$ cat src/rtl/hrange_pkg.sv
// hrange_pkg: shared types and helpers for the stepped range generator.
//   state_t : generator FSM states, also exposed on the top-level debug port
//   addr_w  : index width of a DEPTH-entry buffer
package hrange_pkg;

  typedef enum logic [1:0] {
    IDLE  = 2'd0,
    GEN   = 2'd1,
    DRAIN = 2'd2
  } state_t;

  // Pointer index width for a power-of-two buffer of the given depth (>= 2).
  function automatic int unsigned addr_w(input int unsigned depth);
    return $clog2(depth);
  endfunction

endpackage

$ cat src/rtl/hrange_stepped_gen_fifo.sv
// gen_fifo: DEPTH-entry synchronous FIFO with flush, used as the output buffer.
//   i_clk, i_rst_n : clock, asynchronous active-low reset
//   i_flush        : discard all entries (wins over push and pop)
//   i_push, i_din  : write an entry (ignored when full)
//   i_pop          : drop the head entry (ignored when empty)
//   o_full/o_empty : occupancy flags; o_last is high with exactly one entry
//   o_head         : head entry, meaningful only when !o_empty
module gen_fifo
  import hrange_pkg::*;
#(
  parameter int W     = 8,
  parameter int DEPTH = 2
) (
  input  logic         i_clk,
  input  logic         i_rst_n,
  input  logic         i_flush,
  input  logic         i_push,
  input  logic         i_pop,
  input  logic [W-1:0] i_din,
  output logic         o_full,
  output logic         o_empty,
  output logic         o_last,
  output logic [W-1:0] o_head
);

  localparam int AW = addr_w(DEPTH);

  // Pointers carry one extra wrap bit so full and empty are distinguishable.
  logic [AW:0]  r_wptr;
  logic [AW:0]  r_rptr;
  logic [W-1:0] r_mem [DEPTH];
  logic [AW:0]  w_count;
  logic         w_do_push;
  logic         w_do_pop;

  assign w_count   = r_wptr - r_rptr;
  assign o_full    = (w_count == (AW+1)'(DEPTH));
  assign o_empty   = (w_count == '0);
  assign o_last    = (w_count == (AW+1)'(1));
  assign w_do_push = i_push && !o_full;
  assign w_do_pop  = i_pop && !o_empty;
  assign o_head    = r_mem[r_rptr[AW-1:0]];

  always_ff @(posedge i_clk or negedge i_rst_n) begin
    if (!i_rst_n) begin
      r_wptr <= '0;
      r_rptr <= '0;
    end else if (i_flush) begin
      r_wptr <= '0;
      r_rptr <= '0;
    end else begin
      if (w_do_push) r_wptr <= r_wptr + (AW+1)'(1);
      if (w_do_pop)  r_rptr <= r_rptr + (AW+1)'(1);
    end
  end

  // Storage needs no reset: entries are only read behind the empty flag.
  always_ff @(posedge i_clk) begin
    if (w_do_push && !i_flush) r_mem[r_wptr[AW-1:0]] <= i_din;
  end

endmodule

$ cat src/rtl/hrange_stepped.sv
// hrange_stepped: generates Python range(start, stop, step) through a buffered
// _start/_ready/_valid/_done stream.
//   _clock, _reset     : clock, asynchronous active-low reset
//   _start             : capture start/stop/step, flush, begin a new range
//   start, stop, step  : signed range arguments (WIDTH bits)
//   _ready             : consumer takes the head element this cycle
//   _valid             : _out0/_out1 hold an element
//   _done              : one-cycle pulse once the range is generated and consumed
//   _error             : one-cycle pulse together with _done when step == 0
//   _out0, _out1       : element value and its zero-based index
//   o_dbg_state        : current FSM state
// Handshake: an element transfers on each rising edge where _valid && _ready;
// while _ready is low the head and _valid stay unchanged (except on _start or reset).
module hrange_stepped
  import hrange_pkg::*;
#(
  parameter int WIDTH = 32,
  parameter int CNT_W = 32,
  parameter int DEPTH = 2
) (
  input  logic                    _clock,
  input  logic                    _reset,
  input  logic                    _start,
  input  logic signed [WIDTH-1:0] start,
  input  logic signed [WIDTH-1:0] stop,
  input  logic signed [WIDTH-1:0] step,
  input  logic                    _ready,
  output logic                    _valid,
  output logic                    _done,
  output logic                    _error,
  output logic signed [WIDTH-1:0] _out0,
  output logic [CNT_W-1:0]        _out1,
  output state_t                  o_dbg_state
);

  typedef struct packed {
    logic signed [WIDTH-1:0] value;
    logic [CNT_W-1:0]        index;
  } elem_t;

  localparam int EW = WIDTH + CNT_W;

  state_t                  r_state;
  state_t                  w_state_nxt;
  logic signed [WIDTH-1:0] r_stop;
  logic signed [WIDTH-1:0] r_step;
  logic signed [WIDTH-1:0] r_i;
  logic [CNT_W-1:0]        r_k;
  logic                    r_done;
  logic                    r_error;

  logic                    w_full;
  logic                    w_empty;
  logic                    w_last;
  elem_t                   w_head;
  elem_t                   w_din;
  logic                    w_pop;
  logic                    w_push;
  logic                    w_advance;
  logic                    w_drained;
  logic                    w_done_nxt;
  logic                    w_error_nxt;

  // Next cursor one bit wider than the data so i + step cannot wrap; since
  // stop fits in WIDTH bits, any overflow lands past stop and ends the range.
  logic signed [WIDTH:0]   w_nxt;
  logic signed [WIDTH:0]   w_stop_x;
  logic                    w_step_pos;
  logic                    w_step_neg;
  logic                    w_cont;

  // Emptiness of the range presented on the inputs at _start.
  logic                    w_in_zero;
  logic                    w_in_empty;

  assign w_nxt      = {r_i[WIDTH-1], r_i} + {r_step[WIDTH-1], r_step};
  assign w_stop_x   = {r_stop[WIDTH-1], r_stop};
  assign w_step_neg = r_step[WIDTH-1];
  assign w_step_pos = !r_step[WIDTH-1] && (r_step != '0);
  assign w_cont     = (w_step_pos && (w_nxt < w_stop_x)) ||
                      (w_step_neg && (w_nxt > w_stop_x));

  assign w_in_zero  = (step == '0);
  assign w_in_empty = w_in_zero ||
                      (!step[WIDTH-1] && (start >= stop)) ||
                      (step[WIDTH-1]  && (start <= stop));

  assign w_pop      = _ready && _valid;
  assign w_drained  = w_empty || (w_last && w_pop);
  assign w_din      = '{value: r_i, index: r_k};

  gen_fifo #(
    .W     (EW),
    .DEPTH (DEPTH)
  ) u_fifo (
    .i_clk   (_clock),
    .i_rst_n (_reset),
    .i_flush (_start),
    .i_push  (w_push),
    .i_pop   (w_pop),
    .i_din   (w_din),
    .o_full  (w_full),
    .o_empty (w_empty),
    .o_last  (w_last),
    .o_head  (w_head)
  );

  // State register and datapath registers.
  always_ff @(posedge _clock or negedge _reset) begin
    if (!_reset) begin
      r_state <= IDLE;
      r_stop  <= '0;
      r_step  <= '0;
      r_i     <= '0;
      r_k     <= '0;
      r_done  <= 1'b0;
      r_error <= 1'b0;
    end else begin
      r_state <= w_state_nxt;
      r_done  <= w_done_nxt;
      r_error <= w_error_nxt;
      if (_start) begin
        r_stop <= stop;
        r_step <= step;
        r_i    <= start;
        r_k    <= '0;
      end else if (w_advance) begin
        r_i <= w_nxt[WIDTH-1:0];
        r_k <= r_k + CNT_W'(1);
      end
    end
  end

  // Next-state logic.
  always_comb begin
    w_state_nxt = r_state;
    if (_start) begin
      w_state_nxt = w_in_empty ? IDLE : GEN;
    end else begin
      case (r_state)
        GEN:     if (!w_full && !w_cont) w_state_nxt = DRAIN;
        DRAIN:   if (w_drained)          w_state_nxt = IDLE;
        default: w_state_nxt = r_state;
      endcase
    end
  end

  // Output / control decode.
  always_comb begin
    w_push      = 1'b0;
    w_advance   = 1'b0;
    w_done_nxt  = 1'b0;
    w_error_nxt = 1'b0;
    if (_start) begin
      w_done_nxt  = w_in_empty;
      w_error_nxt = w_in_zero;
    end else begin
      w_push     = (r_state == GEN) && !w_full;
      w_advance  = w_push && w_cont;
      w_done_nxt = (r_state == DRAIN) && w_drained;
    end
  end

  // Outputs read zero whenever no element is held, including during reset.
  assign _valid      = !w_empty;
  assign _out0       = _valid ? w_head.value : '0;
  assign _out1       = _valid ? w_head.index : '0;
  assign _done       = r_done;
  assign _error      = r_error;
  assign o_dbg_state = r_state;

endmodule

$ cat config.mk
export PLATFORM = ihp-sg13g2
export DESIGN_NAME = hrange_stepped
export DESIGN_NICKNAME = d
export VERILOG_FILES = /design/src/rtl/hrange_pkg.sv /design/src/rtl/hrange_stepped_gen_fifo.sv /design/src/rtl/hrange_stepped.sv
export SDC_FILE = /design/constraint.sdc
export NUM_CORES = 1
export LEC_CHECK = 0
export BUFFER_PORTS_ARGS = -buffer_cell sg13g2_buf_4
export CAP_MARGIN = 20
export CORE_MARGIN = 25
export CORE_UTILIZATION = 60
export CTS_CLUSTER_DIAMETER = 200
export DETAILED_ROUTE_END_ITERATION = 12
export PLACE_DENSITY = 0.92
export SETUP_SLACK_MARGIN = 0.5
export SKIP_CTS_REPAIR_TIMING = 1
export SLEW_MARGIN = 20
export SYNTH_ARGS = -nofsm -noshare
export SYNTH_HDL_FRONTEND = slang
export SYNTH_HIERARCHICAL = 1
export SYNTH_SLANG_ARGS = --single-unit
$ cat constraint.sdc
create_clock -name _clock -period 4.79 [get_ports _clock]
set_input_delay 0.958 -clock _clock [delete_from_list [all_inputs] [get_ports _clock]]
set_output_delay 0.958 -clock _clock [all_outputs]
set_load 0.03 [all_outputs]
==> results.txt, run 1 <==
By area the synthesized netlist is led by sg13g2_dfrbpq_1 (39%), sg13g2_mux2_1 (14%), sg13g2_xnor2_1 (5.2%), sg13g2_nor2_1 (3.5%), sg13g2_o21ai_1 (3.4%). On the critical path the largest part of the delay comes from compound AO/OA/AOI/OAI gates. The vertical die dimension came out at between 200 and 300 microns. The worst setup path is launched from a register. The total number of vias is between 15,000 and 20,000.

The post-synthesis instance area is around 33,000 sq um. The final-report hold violation count is 0. The CTS tree is built. The number of cells produced by synthesis came out at 2,008.

The worst setup path is of the register to register kind. The worst setup path is captured at a register. Across the VDD grid, the largest voltage drop is roughly 6.5 mV. The worst endpoint data arrival time came out at between 4000 and 5000 ps. A synthesized cell averages roughly 16 sq um.

The number of buffers added by the clock tree synthesis step is 42. The floorplan has between 60 and 70 rows. The clock edge transition at the registers on the reported setup and hold paths came out at 30 ps.

The power density relative to cell area came out at about 220 nW/um^2. The top achievable clock speed came out at 247 MHz. The number of tap instances came out at 0.

Once routing completed, OpenROAD measured the worst setup slack at roughly 740 ps. The routed design could run at a clock period as short as 4050 ps. The total power after layout is 0.00820 W.

The register bit total from synthesis is 264. The via count of the first global-routing pass is about 15,000. The required time of the worst setup path is 4970 ps.

The filler cell count in the final layout came out at about 2,300. The depth of the CTS H-tree came out at 3. The count of antenna-violating nets left after detailed routing is 0. The number of max-capacitance violations reported is 0. The die boundary width is 284 microns. The HPWL reported at the end of detailed placement is 56.5 mm.

The depth of the worst register-to-register path came out at 20. On the critical path, the stage with the largest delay is an instance of sg13g2_a221oi_1. The pre-CTS setup slack is 683 ps. The critical path crosses 20 cells after its start point.

The effective utilization at floorplan is between 60 and 70%. The post-synthesis to final-layout area growth is 12.4%. The sequential cells in the finished layout cover a total of about 13,000 sq um. The number of max-fanout violations in the final report came to 0.

The largest fanout on the critical path came out at 7. The worst slew margin relative to its limit is about three quarters. The total congestion overflow came out at 0. Of the synthesized area, sequential elements account for between 30 and 40%.

The number of antenna diodes in the final layout is 0. The path class of the tightest hold or removal check is register to register. The fraction of final layout cells sized beyond drive strength 1 came out at a little over a tenth. The most instantiated flip-flop cell in the synthesis netlist is sg13g2_dfrbpq_1.

The clock latency on the worst-skew pair is 320 ps. The number of top-level design ports is approximately 170. The count of unresolved DRC violations after routing came out at 0.

The most frequent cell on the critical path is sg13g2_buf_1. Counting along the longest clock path gives a buffer depth of 3. The final number of max-transition violations came out at 0. The number of setup violations in the final report is 0.

Dividing the detail-routed wire length by the instance count gives around 32 microns. The cell depth of the worst hold path is 1. After detailed routing, the total wire length is just over 70 mm. The Metal2 wire length is 36.1 mm.

The initial antenna violation count came to 0. The critical path buffer and inverter count is 4. The final weighted congestion of routability-driven global placement came out at roughly 0.6. Dividing the detail-routed via count by the number of cells gives between 6 and 7. Global routing consumed, over all layers together, 11.5% of the routing resources. The number of warnings reported in the yosys synthesis log came out at 4. The final period utilization is about 84%. The root buffer cell is sg13g2_buf_8. The worst clock skew came out at between 20 and 25 ps.

Summed over all instances, the cell type with the most area after synthesis is sg13g2_dfrbpq_1. The leakage power is 1350 nW. The number of DRC markers after the initial detailed-route iteration is approximately 1,600.

The area of the placeable core is between 50,000 and 60,000 sq um. The total negative setup slack is 0 ps. The run finished with clean final reports. The Metal3 wire length is 28.8 mm. The wire length of the first global-routing pass came out at between 100 and 150 mm. After synthesis, the netlist uses 39 different library cells. The largest incremental delay on the critical path is about 440 ps. The total length of routed Metal4 wires came out at 7.49 mm.

Walking the worst path, the cells encountered are buf_1, a21o_1, nand2_1, a221oi_1, o21ai_1, a221oi_1, buf_1, mux2_1, o21ai_1, nand3_1, a21o_1, a21o_1, a221oi_1, a21o_2, mux2_1, buf_1, buf_1, nor4_1, xnor2_1, nor2_1. The count of buffers inserted at the top-level ports came out at 168. Summing all multi-input logic gate instances after layout gives about 17,000 sq um.

The clock sink count came out at roughly 260. In this run the biggest area consumer among cell types represents approximately 40% of the synthesized area. The net count reported at finish came out at 2,388. Setup repair after global routing left no endpoint under its margin. The first TritonRoute pass finished after 5 iterations.

Entering global routing, the biggest net connects 9 pins. The floorplan die area is 80,600 sq um. For the pin with the worst max-slew slack, the measured transition is around 640 ps.
layout make-up:
type	instances	share of cell area [%]
Clock buffer	49	5.50
Timing Repair Buffer	325	9.74
Multi-Input combinational cell	1467	46.3
Sequential cell	264	35.1
Tie cell	128	2.52
Inverter	60	0.886
routing by layer:
layer | global-route usage, % | vias to the layer above | share of wire [%]
Metal5 | 0 | - | 0.18
Metal3 | 16.1 | 1005 | 40
Metal2 | 29.5 | 7179 | 50
Metal1 | - | 7509 | -
Metal4 | 1.96 | 18 | 10
logic make-up (layout without fill, tap and decap cells):
group,after synthesis,count (layout),synth area share (%)
AOI/OAI and AO/OA,292,292,9.17
xor gates and xnor gates,182,182,8.05
buffers and inverters,276,434,8.57
DFF,264,264,39.4
muxes,265,265,14.7
other,1,128,0.0221
and+or+nand+nor,728,728,20.1
power breakdown:
part | total (W) | internal [W] | switching (W)
Clock | 0.00203 | 0.00135 | 0.000686
Combinational | 0.00244 | 0.00109 | 0.00135
Sequential | 0.00373 | 0.00350 | 0.000233
state kept, by name, indices dropped and copies added, names as in the netlist:
name and count:
u_fifo/r_mem 128, r_i 32, r_k 32, r_step 32
r_stop 32, o_dbg_state 2, u_fifo/r_rptr 2, u_fifo/r_wptr 2
_done 1, _error 1
layout by cell type, fill, tap and decap left out, drive strengths merged, types with 40 or more instances in the layout:
master,Yosys,layout
mux2,265,265
o21ai,124,124
dfrbpq,264,264
tiehi,1,128
nand2b,40,40
xnor2,118,118
nand2,112,112
nor3,53,53
inv,60,60
nor2,159,159
buf,216,374
nand3,50,50
nor2b,103,103
a21oi,77,77
xor2,64,64
nor4,46,46
final timing paths:
check | startpoint | endpoint | slack (ps)
max in group asynchronous | _reset | r_stop[0] | 2850
max | r_step[8] | r_k[24] | 740
min in group asynchronous | _reset | r_i[21] | 860
max reg2reg | r_step[8] | r_k[24] | 740
min | u_fifo/r_mem[0][37] | u_fifo/r_mem[0][37] | 320
min reg2reg | u_fifo/r_mem[0][37] | u_fifo/r_mem[0][37] | 320
cell usage after synthesis (4+ instances only):
| master | number |
|---|---|
| sg13g2_or3_1 | 9 |
| sg13g2_nor4_2 | 6 |
| sg13g2_nor2b_1 | 103 |
| sg13g2_xor2_1 | 64 |
| sg13g2_buf_16 | 14 |
| sg13g2_nor3_1 | 50 |
| sg13g2_xnor2_1 | 118 |
| sg13g2_mux2_2 | 4 |
| sg13g2_a221oi_1 | 32 |
| sg13g2_nand3_1 | 50 |
| sg13g2_and4_1 | 8 |
| sg13g2_or2_1 | 38 |
| sg13g2_buf_4 | 30 |
| sg13g2_inv_1 | 60 |
| sg13g2_and2_1 | 33 |
| sg13g2_a22oi_1 | 20 |
| sg13g2_a21o_1 | 38 |
| sg13g2_dfrbpq_1 | 264 |
| sg13g2_nor4_1 | 40 |
| sg13g2_buf_2 | 46 |
| sg13g2_a21oi_1 | 76 |
| sg13g2_buf_8 | 5 |
| sg13g2_buf_1 | 121 |
| sg13g2_nand3b_1 | 17 |
| sg13g2_mux2_1 | 261 |
| sg13g2_nand4_1 | 39 |
| sg13g2_and3_1 | 14 |
| sg13g2_o21ai_1 | 124 |
| sg13g2_nand2_1 | 111 |
| sg13g2_or4_1 | 6 |
| sg13g2_nand2b_1 | 40 |
| sg13g2_nor2_1 | 156 |
through the flow:
stage | std cells | utilization [%] | instance area [sq um] | hold WS, ps
final | 2293 | 68.5 | 36900 | 315
after floorplan | 2135 | - | 33700 | 292
after detailed placement | 2238 | 64.7 | 34800 | 309
after global placement | 2238 | 64.7 | 34800 | 302
after global routing | 2293 | 68.5 | 36900 | 324
after CTS | 2287 | 68.4 | 36800 | 318
worst register-to-register path, stage by stage (launching register included):
cell,delay (ps)
sg13g2_dfrbpq_1,230
sg13g2_buf_1,160
sg13g2_a21o_1,150
sg13g2_nand2_1,70
sg13g2_a221oi_1,290
sg13g2_o21ai_1,130
sg13g2_a221oi_1,440
sg13g2_buf_1,240
sg13g2_mux2_1,220
sg13g2_o21ai_1,130
sg13g2_nand3_1,140
sg13g2_a21o_1,150
sg13g2_a21o_1,130
sg13g2_a221oi_1,160
sg13g2_a21o_2,160
sg13g2_mux2_1,260
sg13g2_buf_1,170
sg13g2_buf_1,160
sg13g2_nor4_1,250
sg13g2_xnor2_1,190
sg13g2_nor2_1,60
No activity file was read; power rests on OpenSTA's default activity.
==> run 2, diff against run 1 <==
Settings changed: CORE_UTILIZATION 60 to 55, PLACE_DENSITY 0.92 to 0.89.
Clock period 4.79 ns to 3.65 ns, I/O delays scaled along.
==> results.txt, run 2 (same netlist as run 1, synthesis figures left out) <==
The clock edge transition at the registers on the reported setup and hold paths is about 30 ps. The count of antenna-violating nets left after detailed routing is 0. The flow ran to the end, and the final reports show no timing, DRC or antenna violations.

The internal power of the cells came out at 0.00814 W. For this block, wires on Metal2 add up to roughly 39 mm. The initial antenna violation count is 0. The depth of the CTS H-tree is 3. The combinational fraction of design power came out at about 33%.

Summed over all nets, wire length on Metal3 after detailed routing comes to around 31 mm. The power spent charging and discharging nets is 0.00322 W. The total area inside the core boundary comes to 58,900 sq um. The classification of the worst-slack hold path is register to register.

For the worst flop-to-flop path, the logic depth is 21. The number of DRC markers after the initial detailed-route iteration is 1,672. The final standard cell area without fillers is 38,600 sq um. CTS placed an instance of sg13g2_buf_8 at the clock tree root. The CTS tree is built. The wire length of the first global-routing pass is about 110 mm. The total wire length after detailed routing is 78.7 mm. The number of setup violations in the final report is 0.

The worst-case IR drop observed on VDD is 5.27 mV. Sequential cells account for 43.4% of the total power. The clock latency on the worst-skew pair is 310 ps. The via count of the first global-routing pass is approximately 15,000. The design draws ~0.011 W. The source of the critical timing path is r_i[14].

The clock network accounts for between 20% and 30% of the total power. The count of placed standard cells including taps came out at about 2,300. The average wire per standard cell came out at roughly 33 microns. The floorplan step defined a die boundary enclosing 86,600 sq um.

The final weighted congestion of routability-driven global placement is roughly 0.56. At the worst endpoint, the required time is 3830 ps. The repair_antennas step left the layout with diodes totalling 0. In the layout the commonest cells are sg13g2_mux2_1 (261), sg13g2_dfrbpq_1 (240), sg13g2_buf_1 (221). The terminus of the critical flop-to-flop path is r_k[31]. The worst slew margin relative to its limit came out at about four fifths. The type of element capturing the critical path is a register. The post-synthesis to final-layout area growth is 17.7%. The effective utilization at floorplan came out at a little under three fifths. The flip-flop count of the largest register after layout came out at between 100 and 150. The number of max-capacitance violations reported is 0. The clock tree buffer depth is 3. Global routing consumed, over all layers together, between 10% and 20% of the routing resources. The clock arrives with between 9 and 10 ps of skew. The power density relative to cell area came out at around 290 nW/um^2. The number of buffers added by the clock tree synthesis step came out at 42. The final-report hold violation count came to 0. Entering global routing, the biggest net connects 9 pins.

The number of tap instances came out at 0. The count of buffers inserted at the top-level ports is between 150 and 200. The vertical die dimension is ~290 microns.

The worst setup path is launched from a register. The vias per cell is roughly 6.8. The switching share of power is 28.3%. The net count reported at finish is roughly 2,500. The HPWL reported at the end of detailed placement is a little under 60 mm. The fraction of final layout cells sized beyond drive strength 1 is approximately 15%. The start of the worst register-to-register path is r_i[14]. The actual transition at the worst max-transition pin came out at just under 500 ps. The final period utilization came out at 97.1%. The number of max-fanout violations in the final report is 0. The pre-antenna-repair detailed-routing pass consisted of 5 iterations. The number of top-level design ports is between 150 and 200. The setup slack on the worst flop-to-flop path is approximately 100 ps. The analysis attributes to cell leakage a power of around 1600 nW. The die boundary width is 294 microns. The most common cell after layout, fill and taps aside is sg13g2_mux2_1.

The count of unresolved DRC violations after routing is 0. Fill cells in the final layout number 2,614. Along the worst path, the maximum fanout reaches 4. The endpoint of the most critical setup path is r_k[31]. The final number of max-transition violations was 0. The top achievable clock speed is roughly 280 MHz.

In the detailed route, the total length drawn on Metal4 is around 8.6 mm. The non-filler instance count after layout is 2,415. The number of placement rows came out at 64. The clock sink count came out at approximately 260.

The critical path is of the register to register type. The total number of vias is approximately 16,000. The total congestion overflow came out at 0. Setup repair after global routing could not meet its margin everywhere. The worst endpoint data arrival time came out at 3720 ps. The post-route minimum period is around 3500 ps. The post-placement cell area is 35,100 sq um.
-- run 2: cell types whose count changed in the layout (fill, tap and decap cells not counted), moves of 19 or more --
cell	previous run	this run
sg13g2_dfrbpq_2	0	24
sg13g2_buf_8	9	28
sg13g2_dfrbpq_1	264	240
sg13g2_buf_2	4	30
sg13g2_buf_1	152	221
-- run 2: metal layers --
metal   GRT usage [%]  share of wire [%]  up-vias
Metal2           28.2                 49     7522
Metal3           15.6                 39     1181
Metal1              -                  -     7757
Metal5              0               0.35        -
Metal4           1.22                 11       29
-- run 2: cell type report --
cell class | instances | area, sq um | share of cell area (%)
flip-flops and latches | 264 | 13000 | 33.6
tie cells | 128 | 929 | 2.41
repair buffers | 447 | 4990 | 12.9
multi-input cells | 1467 | 17400 | 45.0
clock buffers | 49 | 2030 | 5.25
inverters | 60 | 328 | 0.851
-- run 2: worst max-delay path: stages, from the launching register on --
cell and delay (ps):
sg13g2_dfrbpq_1 230, sg13g2_xor2_1 240, sg13g2_and2_1 180, sg13g2_nor2b_2 150, sg13g2_nand3_1 170, sg13g2_o21ai_1 130
sg13g2_buf_2 120, sg13g2_buf_1 100, sg13g2_a22oi_1 140, sg13g2_a22oi_1 200, sg13g2_buf_1 120, sg13g2_xor2_1 140
sg13g2_nor2_1 80, sg13g2_or3_1 170, sg13g2_a221oi_1 120, sg13g2_a21o_2 170, sg13g2_mux2_1 180, sg13g2_buf_8 100
sg13g2_nor3_2 140, sg13g2_buf_2 140, sg13g2_nand4_1 200, sg13g2_mux2_1 200
-- run 2: worst min-delay path by stage --
stage	start	end	slack, ps	depth (start not counted)
2_1_floorplan	r_stop[28]	r_stop[28]	290	2
3_3_place_gp	u_fifo/r_mem[0][13]	u_fifo/r_mem[0][13]	310	1
3_5_place_dp	u_fifo/r_mem[0][27]	u_fifo/r_mem[0][27]	310	1
4_1_cts	u_fifo/r_mem[0][53]	u_fifo/r_mem[0][53]	320	1
5_1_grt	u_fifo/r_mem[0][7]	u_fifo/r_mem[0][7]	320	1
6_report	u_fifo/r_mem[0][24]	u_fifo/r_mem[0][24]	310	1
-- run 2: per-stage QoR --
stage	hold WS (ps)	setup WS, ps	utilization [%]	setup TNS [ps]
floorplan	292	581	-	0
global placement	308	179	59.5	0
detailed placement	309	-64.0	59.6	-238
CTS	318	-168	63.0	-1330
global route	324	-84.4	65.6	-84.4
finish	314	104	65.6	0
-- run 2: power by group through the flow --
stage | clock [W] | sequential (W) | combinational (W)
6_report | 0.00267 | 0.00493 | 0.00375
3_5_place_dp | 0 | 0.00493 | 0.00315
3_3_place_gp | 0 | 0.00490 | 0.00304
2_1_floorplan | 0 | 0.00474 | 0.00259
4_1_cts | 0.00267 | 0.00491 | 0.00319
5_1_grt | 0.00278 | 0.00498 | 0.00399
==> run 3, diff against run 2 <==
Settings changed: BUFFER_PORTS_ARGS -buffer_cell sg13g2_buf_4 to -buffer_cell sg13g2_buf_2.
==> results.txt, run 3 (same netlist as run 1, synthesis figures left out) <==
The combinational fraction of design power is about 33%. The total negative setup slack came out at 0 ps. The worst setup path is captured at a register. In this run, the clock network consumes 23.6% of the power. The power share of the sequential group is approximately 44%. The run finished with clean final reports. The library cells used most frequently in the layout, excluding fill and tap cells, are sg13g2_mux2_1 (258), sg13g2_dfrbpq_1 (244), sg13g2_buf_1 (211). Once detail routing completed, the nets flagged for antenna violations numbered 0. The total wire length after detailed routing came out at slightly below 80 mm. The number of tap instances is 0.

The clock edge transition at the registers on the reported setup and hold paths is 30 ps. Setup violations remaining at the end of the flow were counted as 0. The number of max-fanout violations in the final report came out at 0.

In this run the most critical hold path is launched from o_dbg_state[1]. The final period utilization is between 90% and 100%. The worst clock skew came out at just over 20 ps.

The wire length of the first global-routing pass came out at 108 mm. The nature of the critical path startpoint is a register. The register with the most flip-flops in the layout has about 130 of them. The leakage power is 1610 nW. Leaving out fill and tap cells, the most frequent cell in the layout is sg13g2_mux2_1.

The largest fanout on the critical path came out at 8. The net count reported at finish is about 2,500. Once the floorplan was initialized, standard cells occupied 55.7% of the core. The switching share of power came out at about 28%.

The number of buffers added by the clock tree synthesis step is 42. The floorplan die area came out at ~87,000 sq um. The power spent charging and discharging nets came out at approximately 0.0032 W.

The number of DRC markers after the initial detailed-route iteration is ~1,600. The worst endpoint data arrival time is ~3600 ps. The min-delay analysis places its worst path in the category register to register. The detailed router placed approximately 16,000 vias in this run.

The peak ir drop on the vdd network is 4.71 mV. During I/O placement, the number of pins put on the boundary was 169. The vertical die dimension is about 290 microns. The actual transition at the worst max-transition pin is approximately 550 ps. Internal power comes to 0.00806 W. The most critical setup path has its startpoint at r_step[15]. The via count of the first global-routing pass came out at between 15,000 and 20,000. The depth of the CTS H-tree came out at 3.

The count of unresolved DRC violations after routing came out at 0. The area growth from synthesis to layout is 14.6%. The worst register-to-register path begins at r_step[15]. The final hold slack is 311 ps. Counting along the longest clock path gives a buffer depth of 3. The top achievable clock speed came out at between 200 and 300 MHz. The maximum number of pins on one net before global-route repair came out at 9. The final number of max-transition violations came out at 0. The number of antenna cells inserted is 0. In this run the standard cell core region covers approximately 59,000 sq um. The power density relative to cell area came out at around 300 nW/um^2.

The initial antenna violation count is 0. The clock latency on the worst-skew pair came out at roughly 330 ps. The vias per cell is approximately 7. Setup repair after global routing could not meet its margin everywhere.

The final-report hold violation count is 0. After detailed routing, the average wire length per cell comes to around 32 microns. The wire-length estimate of the detail-placed layout is slightly below 60 mm.

Cells with a size suffix above 1 make up 16.1% of the layout. The number of max-capacitance violations reported is 0. The total congestion overflow is 0. The number of iterations in the first detailed-routing pass came out at 5. The final core area utilization came out at between 60 and 70%. The required time of the worst setup path is between 3000 and 4000 ps. The congestion estimate from routability-driven global placement came to roughly 0.58. The floorplan has between 60 and 70 rows.

The clock sink count is 264. The critical path is of the register to register type. The die boundary width is between 200 and 300 microns. The post-route minimum period is 3370 ps. TritonCTS built the clock tree. The worst slew margin relative to its limit came out at between 70% and 80%. The root buffer cell is sg13g2_buf_8.

The total routing resource utilization after global routing came out at between 10% and 20%. The count of buffers inserted at the top-level ports came out at approximately 170.
run 3: area by class of cell:
| class | count | area [sq um] |
|---|---|---|
| fillers | 2737 | 21300 |
| clock buffers | 49 | 2030 |
| multi-input cells | 1467 | 17400 |
| flip-flops and latches | 264 | 13000 |
| inverters | 60 | 327 |
| tie cells | 128 | 929 |
| repair buffers | 438 | 3920 |
run 3: per-stage QoR:
stage | instances | total power [W] | cell area [sq um] | setup slack (ps)
4_1_cts | 2311 | 0.0107 | 36100 | 46.2
6_report | 2406 | 0.0113 | 37600 | 283
5_1_grt | 2406 | 0.0117 | 37600 | 91.3
3_3_place_gp | 2262 | 0.00785 | 34100 | 260
3_5_place_dp | 2262 | 0.00800 | 34100 | 94.7
2_1_floorplan | 2135 | 0.00733 | 33700 | 581
run 3: worst max-delay path: stages, from the launching register on:
cell and delay (ps):
sg13g2_dfrbpq_2 250, sg13g2_xor2_1 220, sg13g2_and2_1 170, sg13g2_nor2b_1 170, sg13g2_nand3_1 120, sg13g2_buf_4 110
sg13g2_o21ai_1 160, sg13g2_buf_2 130, sg13g2_a22oi_1 120, sg13g2_a22oi_1 120, sg13g2_buf_2 120, sg13g2_buf_1 100
sg13g2_mux2_1 180, sg13g2_a21oi_2 100, sg13g2_a21oi_1 100, sg13g2_o21ai_1 130, sg13g2_a21o_2 120, sg13g2_mux2_2 200
sg13g2_buf_8 100, sg13g2_nor3_2 140, sg13g2_nand4_1 180, sg13g2_mux2_1 170
run 3: path summary, 6_finish.rpt:
check	slack [ps]	cells past startpoint	to
min in group asynchronous	620	1	r_stop[21]
worst max-delay path	280	21	r_k[31]
worst min-delay path	310	2	o_dbg_state[1]
worst max register to register	280	21	r_k[31]
worst min register to register	310	2	o_dbg_state[1]
max in group asynchronous	1980	5	r_i[2]
run 3: routing by layer:
metal | wire [microns] | global-route usage [%] | part of all wire, % | up-vias
Metal5 | 432 | 0.0201 | 0.56 | -
Metal3 | 30400 | 15.6 | 39 | 1142
Metal1 | - | - | - | 7741
Metal4 | 8130 | 1.14 | 11 | 74
Metal2 | 38300 | 27.6 | 50 | 7487
run 3: power by group through the flow:
| stage | clock [W] | sequential (W) | combinational, W |
|---|---|---|---|
| after CTS | 0.00267 | 0.00489 | 0.00312 |
| final | 0.00266 | 0.00491 | 0.00369 |
| after global placement | 0 | 0.00488 | 0.00297 |
| after detailed placement | 0 | 0.00491 | 0.00309 |
| after global routing | 0.00277 | 0.00495 | 0.00393 |
| after floorplan | 0 | 0.00474 | 0.00259 |
